--- config.mk ---
export PLATFORM = ihp-sg13g2
export DESIGN_NAME = alu_arbiter_flat
export DESIGN_NICKNAME = d
export VERILOG_FILES = /design/src/rtl/alu_arbiter_if.sv /design/src/rtl/alu_arbiter.sv /design/src/flat_wrapper.sv
export SDC_FILE = /design/constraint.sdc
export NUM_CORES = 1
export LEC_CHECK = 0
export ABC_CLOCK_PERIOD_IN_PS = 2500
export BUFFER_PORTS_ARGS = -buffer_cell sg13g2_buf_1
export CORE_ASPECT_RATIO = 1.2
export CORE_MARGIN = 20
export CORE_UTILIZATION = 50
export DETAILED_ROUTE_END_ITERATION = 8
export GPL_TIMING_DRIVEN = 0
export PLACE_DENSITY = 0.88
export RECOVER_POWER = 25
export SLEW_MARGIN = 20
export SYNTH_ARGS = -nofsm -noshare
export SYNTH_HDL_FRONTEND = slang
export SYNTH_SLANG_ARGS = --single-unit
--- constraint.sdc ---
create_clock -name clk -period 2.5 [get_ports clk]
set_input_delay 0.25 -clock clk [delete_from_list [all_inputs] [get_ports clk]]
set_output_delay 0.25 -clock clk [all_outputs]
set_load 0.005 [all_outputs]
--- src/rtl/alu_arbiter_if.sv ---
// Request/response bundle between the two issue ports, the response consumer and alu_arbiter.
// The arbiter takes the slave modport; the requester/consumer side takes master.
interface alu_arbiter_if #(
  parameter int WIDTH = 32
);
  logic [1:0]       req_valid;
  logic [1:0]       req_ack;
  logic [WIDTH-1:0] req0_a;
  logic [WIDTH-1:0] req0_b;
  logic [WIDTH-1:0] req1_a;
  logic [WIDTH-1:0] req1_b;
  logic             req0_cin;
  logic             req1_cin;
  logic [3:0]       req0_ctrl;
  logic [3:0]       req1_ctrl;
  logic             rsp_valid;
  logic             rsp_ready;
  logic             rsp_id;
  logic [WIDTH-1:0] rsp_res;
  logic             rsp_cout;
  logic             rsp_err;

  modport slave (
    input  req_valid, req0_a, req0_b, req1_a, req1_b,
           req0_cin, req1_cin, req0_ctrl, req1_ctrl, rsp_ready,
    output req_ack, rsp_valid, rsp_id, rsp_res, rsp_cout, rsp_err
  );

  modport master (
    output req_valid, req0_a, req0_b, req1_a, req1_b,
           req0_cin, req1_cin, req0_ctrl, req1_ctrl, rsp_ready,
    input  req_ack, rsp_valid, rsp_id, rsp_res, rsp_cout, rsp_err
  );
endinterface

--- src/rtl/alu_arbiter.sv ---
// Round-robin arbiter sharing one combinational ALU between two requesters:
// registers the winner's operands, captures the result a cycle later, holds it until accepted.
module alu_arbiter #(
  parameter int WIDTH = 32
) (
  input  logic              clk,
  input  logic              reset,
  alu_arbiter_if.slave      bus,
  output logic [WIDTH-1:0]  alu_a,
  output logic [WIDTH-1:0]  alu_b,
  output logic              alu_cin,
  output logic [3:0]        alu_ctrl,
  input  logic [WIDTH-1:0]  alu_res,
  input  logic              alu_cout,
  output logic              busy
);

  typedef enum logic [1:0] {
    IDLE,
    EXEC,
    DONE
  } state_t;

  localparam logic [3:0] OP_ADD = 4'b0000;
  localparam logic [3:0] OP_SUB = 4'b0001;
  localparam logic [3:0] OP_SRL = 4'b1000;

  state_t           state_q, state_d;
  logic             prio_q, prio_d;
  logic [WIDTH-1:0] alu_a_q, alu_a_d;
  logic [WIDTH-1:0] alu_b_q, alu_b_d;
  logic             alu_cin_q, alu_cin_d;
  logic [3:0]       alu_ctrl_q, alu_ctrl_d;
  logic             rsp_id_q, rsp_id_d;
  logic [WIDTH-1:0] rsp_res_q, rsp_res_d;
  logic             rsp_cout_q, rsp_cout_d;
  logic             rsp_err_q, rsp_err_d;
  logic [1:0]       ack;
  logic             grant;
  logic             legal_op;

  always_comb begin
    state_d    = state_q;
    prio_d     = prio_q;
    alu_a_d    = alu_a_q;
    alu_b_d    = alu_b_q;
    alu_cin_d  = alu_cin_q;
    alu_ctrl_d = alu_ctrl_q;
    rsp_id_d   = rsp_id_q;
    rsp_res_d  = rsp_res_q;
    rsp_cout_d = rsp_cout_q;
    rsp_err_d  = rsp_err_q;
    ack        = 2'b00;
    grant      = 1'b0;
    legal_op   = (alu_ctrl_q <= OP_SRL);

    case (state_q)
      IDLE: begin
        if (|bus.req_valid) begin
          // On a tie the prio bit decides; otherwise the lone requester wins.
          grant      = (&bus.req_valid) ? prio_q : bus.req_valid[1];
          ack[grant] = 1'b1;
          rsp_id_d   = grant;
          state_d    = EXEC;
          if (grant) begin
            alu_a_d    = bus.req1_a;
            alu_b_d    = bus.req1_b;
            alu_cin_d  = bus.req1_cin;
            alu_ctrl_d = bus.req1_ctrl;
          end else begin
            alu_a_d    = bus.req0_a;
            alu_b_d    = bus.req0_b;
            alu_cin_d  = bus.req0_cin;
            alu_ctrl_d = bus.req0_ctrl;
          end
        end
      end
      EXEC: begin
        // Illegal opcodes still take the EXEC slot but report zero result and an error.
        rsp_res_d  = legal_op ? alu_res : '0;
        rsp_cout_d = ((alu_ctrl_q == OP_ADD) || (alu_ctrl_q == OP_SUB)) ? alu_cout : 1'b0;
        rsp_err_d  = !legal_op;
        state_d    = DONE;
      end
      DONE: begin
        if (bus.rsp_ready) begin
          prio_d  = !rsp_id_q;
          state_d = IDLE;
        end
      end
      default: state_d = IDLE;
    endcase
  end

  always_ff @(posedge clk) begin
    if (reset) begin
      state_q    <= IDLE;
      prio_q     <= 1'b0;
      alu_a_q    <= '0;
      alu_b_q    <= '0;
      alu_cin_q  <= 1'b0;
      alu_ctrl_q <= 4'b0000;
      rsp_id_q   <= 1'b0;
      rsp_res_q  <= '0;
      rsp_cout_q <= 1'b0;
      rsp_err_q  <= 1'b0;
    end else begin
      state_q    <= state_d;
      prio_q     <= prio_d;
      alu_a_q    <= alu_a_d;
      alu_b_q    <= alu_b_d;
      alu_cin_q  <= alu_cin_d;
      alu_ctrl_q <= alu_ctrl_d;
      rsp_id_q   <= rsp_id_d;
      rsp_res_q  <= rsp_res_d;
      rsp_cout_q <= rsp_cout_d;
      rsp_err_q  <= rsp_err_d;
    end
  end

  assign bus.req_ack   = ack;
  assign bus.rsp_valid = (state_q == DONE);
  assign bus.rsp_id    = rsp_id_q;
  assign bus.rsp_res   = rsp_res_q;
  assign bus.rsp_cout  = rsp_cout_q;
  assign bus.rsp_err   = rsp_err_q;
  assign alu_a         = alu_a_q;
  assign alu_b         = alu_b_q;
  assign alu_cin       = alu_cin_q;
  assign alu_ctrl      = alu_ctrl_q;
  assign busy          = (state_q != IDLE);

endmodule

--- src/flat_wrapper.sv ---
// flat-port wrapper written by rule: the top's interface ports become plain ports
module alu_arbiter_flat 
#(
  parameter int WIDTH = 32
)
  (clk, reset, alu_a, alu_b, alu_cin, alu_ctrl, alu_res, alu_cout, busy, bus_req_valid, bus_req0_a, bus_req0_b, bus_req1_a, bus_req1_b, bus_req0_cin, bus_req1_cin, bus_req0_ctrl, bus_req1_ctrl, bus_rsp_ready, bus_req_ack, bus_rsp_valid, bus_rsp_id, bus_rsp_res, bus_rsp_cout, bus_rsp_err);
  alu_arbiter_if #(.WIDTH(WIDTH)) bus_i ();
  input  logic clk;
  input  logic reset;
  output logic [WIDTH-1:0] alu_a;
  output logic [WIDTH-1:0] alu_b;
  output logic alu_cin;
  output logic [3:0] alu_ctrl;
  input  logic [WIDTH-1:0] alu_res;
  input  logic alu_cout;
  output logic busy;
  input wire logic [$bits(bus_i.req_valid)-1:0] bus_req_valid;
  input wire logic [$bits(bus_i.req0_a)-1:0] bus_req0_a;
  input wire logic [$bits(bus_i.req0_b)-1:0] bus_req0_b;
  input wire logic [$bits(bus_i.req1_a)-1:0] bus_req1_a;
  input wire logic [$bits(bus_i.req1_b)-1:0] bus_req1_b;
  input wire logic [$bits(bus_i.req0_cin)-1:0] bus_req0_cin;
  input wire logic [$bits(bus_i.req1_cin)-1:0] bus_req1_cin;
  input wire logic [$bits(bus_i.req0_ctrl)-1:0] bus_req0_ctrl;
  input wire logic [$bits(bus_i.req1_ctrl)-1:0] bus_req1_ctrl;
  input wire logic [$bits(bus_i.rsp_ready)-1:0] bus_rsp_ready;
  output wire logic [$bits(bus_i.req_ack)-1:0] bus_req_ack;
  output wire logic [$bits(bus_i.rsp_valid)-1:0] bus_rsp_valid;
  output wire logic [$bits(bus_i.rsp_id)-1:0] bus_rsp_id;
  output wire logic [$bits(bus_i.rsp_res)-1:0] bus_rsp_res;
  output wire logic [$bits(bus_i.rsp_cout)-1:0] bus_rsp_cout;
  output wire logic [$bits(bus_i.rsp_err)-1:0] bus_rsp_err;
  assign bus_i.req_valid = bus_req_valid;
  assign bus_i.req0_a = bus_req0_a;
  assign bus_i.req0_b = bus_req0_b;
  assign bus_i.req1_a = bus_req1_a;
  assign bus_i.req1_b = bus_req1_b;
  assign bus_i.req0_cin = bus_req0_cin;
  assign bus_i.req1_cin = bus_req1_cin;
  assign bus_i.req0_ctrl = bus_req0_ctrl;
  assign bus_i.req1_ctrl = bus_req1_ctrl;
  assign bus_i.rsp_ready = bus_rsp_ready;
  assign bus_req_ack = bus_i.req_ack;
  assign bus_rsp_valid = bus_i.rsp_valid;
  assign bus_rsp_id = bus_i.rsp_id;
  assign bus_rsp_res = bus_i.rsp_res;
  assign bus_rsp_cout = bus_i.rsp_cout;
  assign bus_rsp_err = bus_i.rsp_err;
  alu_arbiter #(.WIDTH(WIDTH)) u_core (.clk(clk), .reset(reset), .bus(bus_i), .alu_a(alu_a), .alu_b(alu_b), .alu_cin(alu_cin), .alu_ctrl(alu_ctrl), .alu_res(alu_res), .alu_cout(alu_cout), .busy(busy));
endmodule
==> impl_metrics.ini, run 1 <==
[route]
dr.pass1.iters = 4
wl_per_cell_um = 28.7
viasPerCell = 5.42
vias = 4835
drt_wl_total_mm = 25.6
drc = 0
drtIter0Drc = 268
antenna_left = 0

[placement]
place_hpwl_mm = 20.8
place_inst = 870
dp_slack_ns = 1.22
dpl-instance-area_um2 = 11700
gp_congestion = 0.643
io_buffers = 282

[clock_network]
cts-resized-gates = 0
cts_setup_buffers = 0
cts_buffers = 17
cts_hold_buffers = 0
cts_root_buffer = buf_8
cts-htree-levels = 4
clockBufferDepth = 2
insertion_delay_ns = 0.30
clock-sinks = 107
cts_tree = built
path_clk_slew_ns = 0.03

[power_and_ir_drop]
power.share.clock_pct = 32.5
power.internal_mw = 3.66
power_frac_seq_pct = 57.0
p_leak_nw = 349
p_sw_share_pct = 17.8
power.switching_mw = 0.791
max-vdd-ir-drop_mv = 16.0
power.density_nw_per_um2 = 358
comb_power_share_pct = 10.5

[logic_synthesis]
synth_area_leader_cell = dfrbpq_1
synth_cells = 447
synth_area_um2 = 8580
synth-xor-area-share_pct = 0
synthSimpleGateAreaFrac_pct = 11.7
yosysWarningCount = 1
yosysSeqAreaShare_pct = 61.1
synth.avg_cell_area_um2 = 19.2
synth_comb_area_leader = compound AO/OA/AOI/OAI gates
synth-compound-area-share_pct = 21.5
synth.most_common_cell = dfrbpq_1
synth.mux.area_fraction_pct = 0
synth_flop_cell = dfrbpq_1
synth_area_leaders = dfrbpq_1, a22oi_1, a21oi_1
synth_cell_types = 25
synth_seq_cells = 107
synth_top_cell_area_share_pct = 61.1
yosys-top-cells-count = dfrbpq_1, a21oi_1, nand2_1, a22oi_1

[setup_path]
reg2regPathDepth = 6
critical_path.max_fanout = 8
setup.worst_path.end = bus_req_ack[1]
cp-startpoint = u_core.state_q[1]
cp-end-kind = primary output
cp_data_arrival_time_ns = 1.08
r2r_start = u_core.state_q[1]
r2r_end = u_core.bus.rsp_res[19]
crit_required_ns = 2.25
cp-start-kind = register
r2r_slack_ns = 1.23
crit_type = reg -> out

[sta]
setup_tns_ns = 0
finalHoldViolations = 0
relSlewSlack_pct = 91.0
min_period_over_period_pct = 53.0
setup_viol_count_final = 0
rsz0062_at_grt = no
fin_skew_ns = 0.0118
worst_pin_slew_ns = 0.226
fin_ws_ns = 1.17
fin_crit_ns = 1.33
drv_fanout = 1
fmax_mhz = 755
report.final.slew_viol_count = 0

[finish]
final_cells = 892
drive_gt1_share_pct = 4.60
multi_input_area_um2 = 2840
antennaDiodeCount = 0
fillCellCount = 709
utilization_pct = 74.6
area.growth.synth_to_final_pct = 44.7
seqCellArea_um2 = 5240
layout.cell_area.non_filler_um2 = 12400
nets = 1065

[global_route]
grt_max_degree = 17
grt_pass1_vias = 5015
track_usage_pct = 11.7
antenna_found_initial = 0
grt_remaining_overflow = 0
top_usage_layer = Metal2
use_metal4_pct = 0.282
grt_pass1_wl_mm = 37.8
use_metal2_pct = 30.8
use_metal3_pct = 17.5

[floorplanning]
initial_core_util_pct = 51.6
row_count = 37
dieArea_um2 = 29300
num_io_pins = 284
num_tap_cells = 0
core_um2 = 16600
die_y_um = 184
die_w_um = 160

[hold_path]
hold_path_class = in -> reg

[run]
max_cap_viol_count = 0

[status]
status = finished, violations left
violations = fanout limit
==> layout make-up <==
cell class              instances  area share [%]
repair buffers                317            18.5
plain buffers                  39            3.91
clock buffers                  17            6.03
clock inverters                 5           0.219
tie cells                     107            6.25
flip-flops and latches        107            42.2
multi-input cells             299            22.8
inverters                       1          0.0438
==> stage by stage <==
step	hold WS [ns]	power (mW)
after floorplan	0.286	2.78
after global placement	0.292	2.97
after detailed placement	0.302	3.01
after CTS	0.104	4.47
after global routing	0.103	4.59
final	0.116	4.45
==> sequential cells by signal, indices dropped and copies added, names as in the netlist <==
signal,flops
u_core.alu_a,32
u_core.bus.rsp_id,1
u_core.alu_cin,1
u_core.state_q,2
u_core.bus.rsp_err,1
u_core.bus.rsp_res,32
u_core.prio_q,1
u_core.alu_ctrl,4
u_core.bus.rsp_cout,1
u_core.alu_b,32
==> how the worst min path moves through the flow <==
stage	end	from	slack, ns	depth (start not counted)
floorplan	u_core.prio_q	u_core.prio_q	0.29	2
global placement	u_core.bus.rsp_cout	u_core.bus.rsp_cout	0.29	2
detailed placement	u_core.bus.rsp_err	u_core.bus.rsp_err	0.30	2
CTS	u_core.alu_a[26]	bus_req0_a[26]	0.10	3
global route	u_core.alu_a[20]	bus_req0_a[20]	0.10	3
finish	u_core.alu_ctrl[3]	bus_req0_ctrl[3]	0.12	3
==> power groups by stage <==
| stage | clock network [mW] | logic (mW) | registers [mW] |
|---|---|---|---|
| after global placement | 0 | 0.419 | 2.55 |
| after global routing | 1.52 | 0.518 | 2.55 |
| after CTS | 1.46 | 0.465 | 2.54 |
| final | 1.45 | 0.467 | 2.54 |
| after floorplan | 0 | 0.224 | 2.55 |
| after detailed placement | 0 | 0.458 | 2.56 |
==> critical path, stage by stage (launching register included) <==
cell	delay, ns
dfrbpq_1	0.20
nor2_2	0.10
and3_1	0.14
buf_4	0.16
buf_8	0.10
buf_1	0.08
==> cells by family after synthesis <==
group | Yosys count
buffers and inverters | 40
AND/OR/NAND/NOR | 123
other | 1
AO/OA/AOI/OAI | 176
flip-flops | 107
==> cell usage in the layout, fill, tap and decap left out, drive strengths merged <==
master  count
dfrbpq    107
nor2b       3
and2       32
inv         6
nand2b      4
buf       373
nor2        6
or3         1
a21o       32
or2         1
a21oi      74
a22oi      69
nor4        1
nor3        1
tiehi     107
nand2      72
o21ai       1
and3        2
==> per-layer routing <==
layer	share of wire, %	vias up	wire (um)
Metal3	44	138	11100
Metal5	0.078	-	20
Metal1	-	2454	-
Metal4	3.3	3	837
Metal2	53	2240	13600
Power figures use the tool's default switching activity.
==> run 2: changes to the inputs <==
--- a/config.mk
+++ b/config.mk
@@ -5,14 +5,14 @@
 export SDC_FILE = /design/constraint.sdc
 export NUM_CORES = 1
 export LEC_CHECK = 0
-export ABC_CLOCK_PERIOD_IN_PS = 2500
+export ABC_CLOCK_PERIOD_IN_PS = 1400
 export BUFFER_PORTS_ARGS = -buffer_cell sg13g2_buf_1
 export CORE_ASPECT_RATIO = 1.2
 export CORE_MARGIN = 20
-export CORE_UTILIZATION = 50
+export CORE_UTILIZATION = 46
 export DETAILED_ROUTE_END_ITERATION = 8
 export GPL_TIMING_DRIVEN = 0
-export PLACE_DENSITY = 0.88
+export PLACE_DENSITY = 0.82
 export RECOVER_POWER = 25
 export SLEW_MARGIN = 20
 export SYNTH_ARGS = -nofsm -noshare
==> constraint.sdc (replaced) <==
create_clock -name clk -period 1.4 [get_ports clk]
set_input_delay 0.14 -clock clk [delete_from_list [all_inputs] [get_ports clk]]
set_output_delay 0.14 -clock clk [all_outputs]
set_load 0.005 [all_outputs]
==> run 2 against run 1 <==
The flow still finishes with violations (fanout limit); combinational power is 87% higher; final area is 2.9% higher; first-iteration DRC count up 27%; worst setup slack worse by 1.1 ns; critical path type is now reg -> reg; largest cell class unchanged.
==> impl_metrics.ini, run 2 (synthesized netlist as in run 1, its figures left out) <==
[status]
status = finished, violations left
violations = fanout limit

[sta]
rsz0062_at_grt = no
fin_skew_ns = 0.00693
setup_tns_ns = 0
fin_ws_ns = 0.124
finalHoldViolations = 0
min_period_over_period_pct = 91.1
report.final.slew_viol_count = 0
fmax_mhz = 784
drv_fanout = 1
fin_crit_ns = 1.28
worst_pin_slew_ns = 0.212
setup_viol_count_final = 0
relSlewSlack_pct = 91.5

[power_and_ir_drop]
p_total_mw = 8.00
max-vdd-ir-drop_mv = 14.1
p_leak_nw = 400
power.density_nw_per_um2 = 626

[finish]
seqCellArea_um2 = 5240
final_common_cell = buf_1
antennaDiodeCount = 0
area.growth.synth_to_final_pct = 49.0
nets = 1087
multi_input_area_um2 = 2840
final_cell_mix = buf_1, dfrbpq_1, tiehi
fillCellCount = 834
drive_gt1_share_pct = 4.60

[route]
wl_per_cell_um = 28.5
drtIter0Drc = 340
dr.pass1.iters = 4
drc = 0
viasPerCell = 5.37
antenna_left = 0
drt_wl_total_mm = 26.1
vias = 4906

[setup_path]
critical_path.max_fanout = 8
cp_data_arrival_time_ns = 1.43
crit_type = reg -> reg
crit_buf_inv = 3
worst_path_dominant_cell_family = buffers and inverters
crit_chain = nor2_2 -> and3_1 -> buf_4 -> buf_8 -> buf_1 -> a22oi_1 -> a21oi_1
cpPeakStageDelay_ns = 0.20
cp-start-kind = register
r2r_start = u_core.state_q[1]
cp-startpoint = u_core.state_q[1]
crit_slowest_cell = dfrbpq_1
cp-end-kind = register
crit_required_ns = 1.55

[global_route]
grt_max_degree = 17
track_usage_pct = 11.0
grt_remaining_overflow = 0
grt_pass1_wl_mm = 37.7
antenna_found_initial = 0
grt_pass1_vias = 5017

[clock_network]
cts-htree-levels = 4
clockBufferDepth = 2
cts-resized-gates = 0
cts_root_buffer = buf_8
insertion_delay_ns = 0.30
cts_tree = built
clock-sinks = 107
cts_buffers = 17
path_clk_slew_ns = 0.03

[placement]
gp_congestion = 0.630
dp_slack_ns = 0.134
io_buffers = 282
place_hpwl_mm = 21.4

[floorplanning]
dieArea_um2 = 31200
row_count = 38
die_y_um = 190
initial_core_util_pct = 48.1
die_w_um = 165
num_tap_cells = 0
core_um2 = 17900
num_io_pins = 284

[hold_path]
hold_path_class = in -> reg
min_from = bus_req0_b[17]

[run]
max_cap_viol_count = 0
-- run 2: worst paths after layout --
kind / endpoint / slack (ns) / depth (start not counted)
max: u_core.alu_a[25] / 0.12 / 7
min: u_core.alu_b[17] / 0.01 / 3
max reg2reg: u_core.alu_a[25] / 0.12 / 7
min reg2reg: u_core.bus.rsp_err / 0.31 / 2
-- run 2: routing by layer --
layer | vias up | wire (um) | GRT usage (%)
Metal1 | 2505 | - | -
Metal2 | 2253 | 14200 | 28.4
Metal3 | 148 | 11000 | 16.2
Metal4 | 0 | 908 | 0.528
Metal5 | - | 0 | 0
-- run 2: what timing repair did --
item / 4_1_cts / 5_1_grt
hold buffers: 13 / 9
hold endpoints to repair: 13 / 9
setup buffers: 0 / 0
-- run 2: layout make-up --
type	instances	share of cell area, %
buffer	39	3.80
timing repair buffer	339	20.8
sequential	107	41.0
tie	107	6.07
clock inverter	5	0.213
clock buffer	17	5.86
multi-input combinational	299	22.2
inverter	1	0.0426
-- run 2: worst reg2reg max path: stages (launching register included) --
cell and delay, ns:
dfrbpq_1 0.20, nor2_2 0.10, and3_1 0.14, buf_4 0.16
buf_8 0.11, buf_1 0.17, a22oi_1 0.12, a21oi_1 0.14
-- run 2: stage by stage --
step	utilization (%)	hold WS [ns]	instance area [um2]	cells
2_1_floorplan	-	0.246	9350	553
3_3_place_gp	63.8	0.292	11400	835
3_5_place_dp	65.3	0.297	11700	870
4_1_cts	70.8	0.0000659	12600	905
5_1_grt	71.6	0.000459	12800	914
6_report	71.6	0.00995	12800	914
-- run 2: power breakdown --
group	switching (mW)	internal [mW]
Clock	0.871	1.72
Sequential	0.0848	4.45
Combinational	0.474	0.401
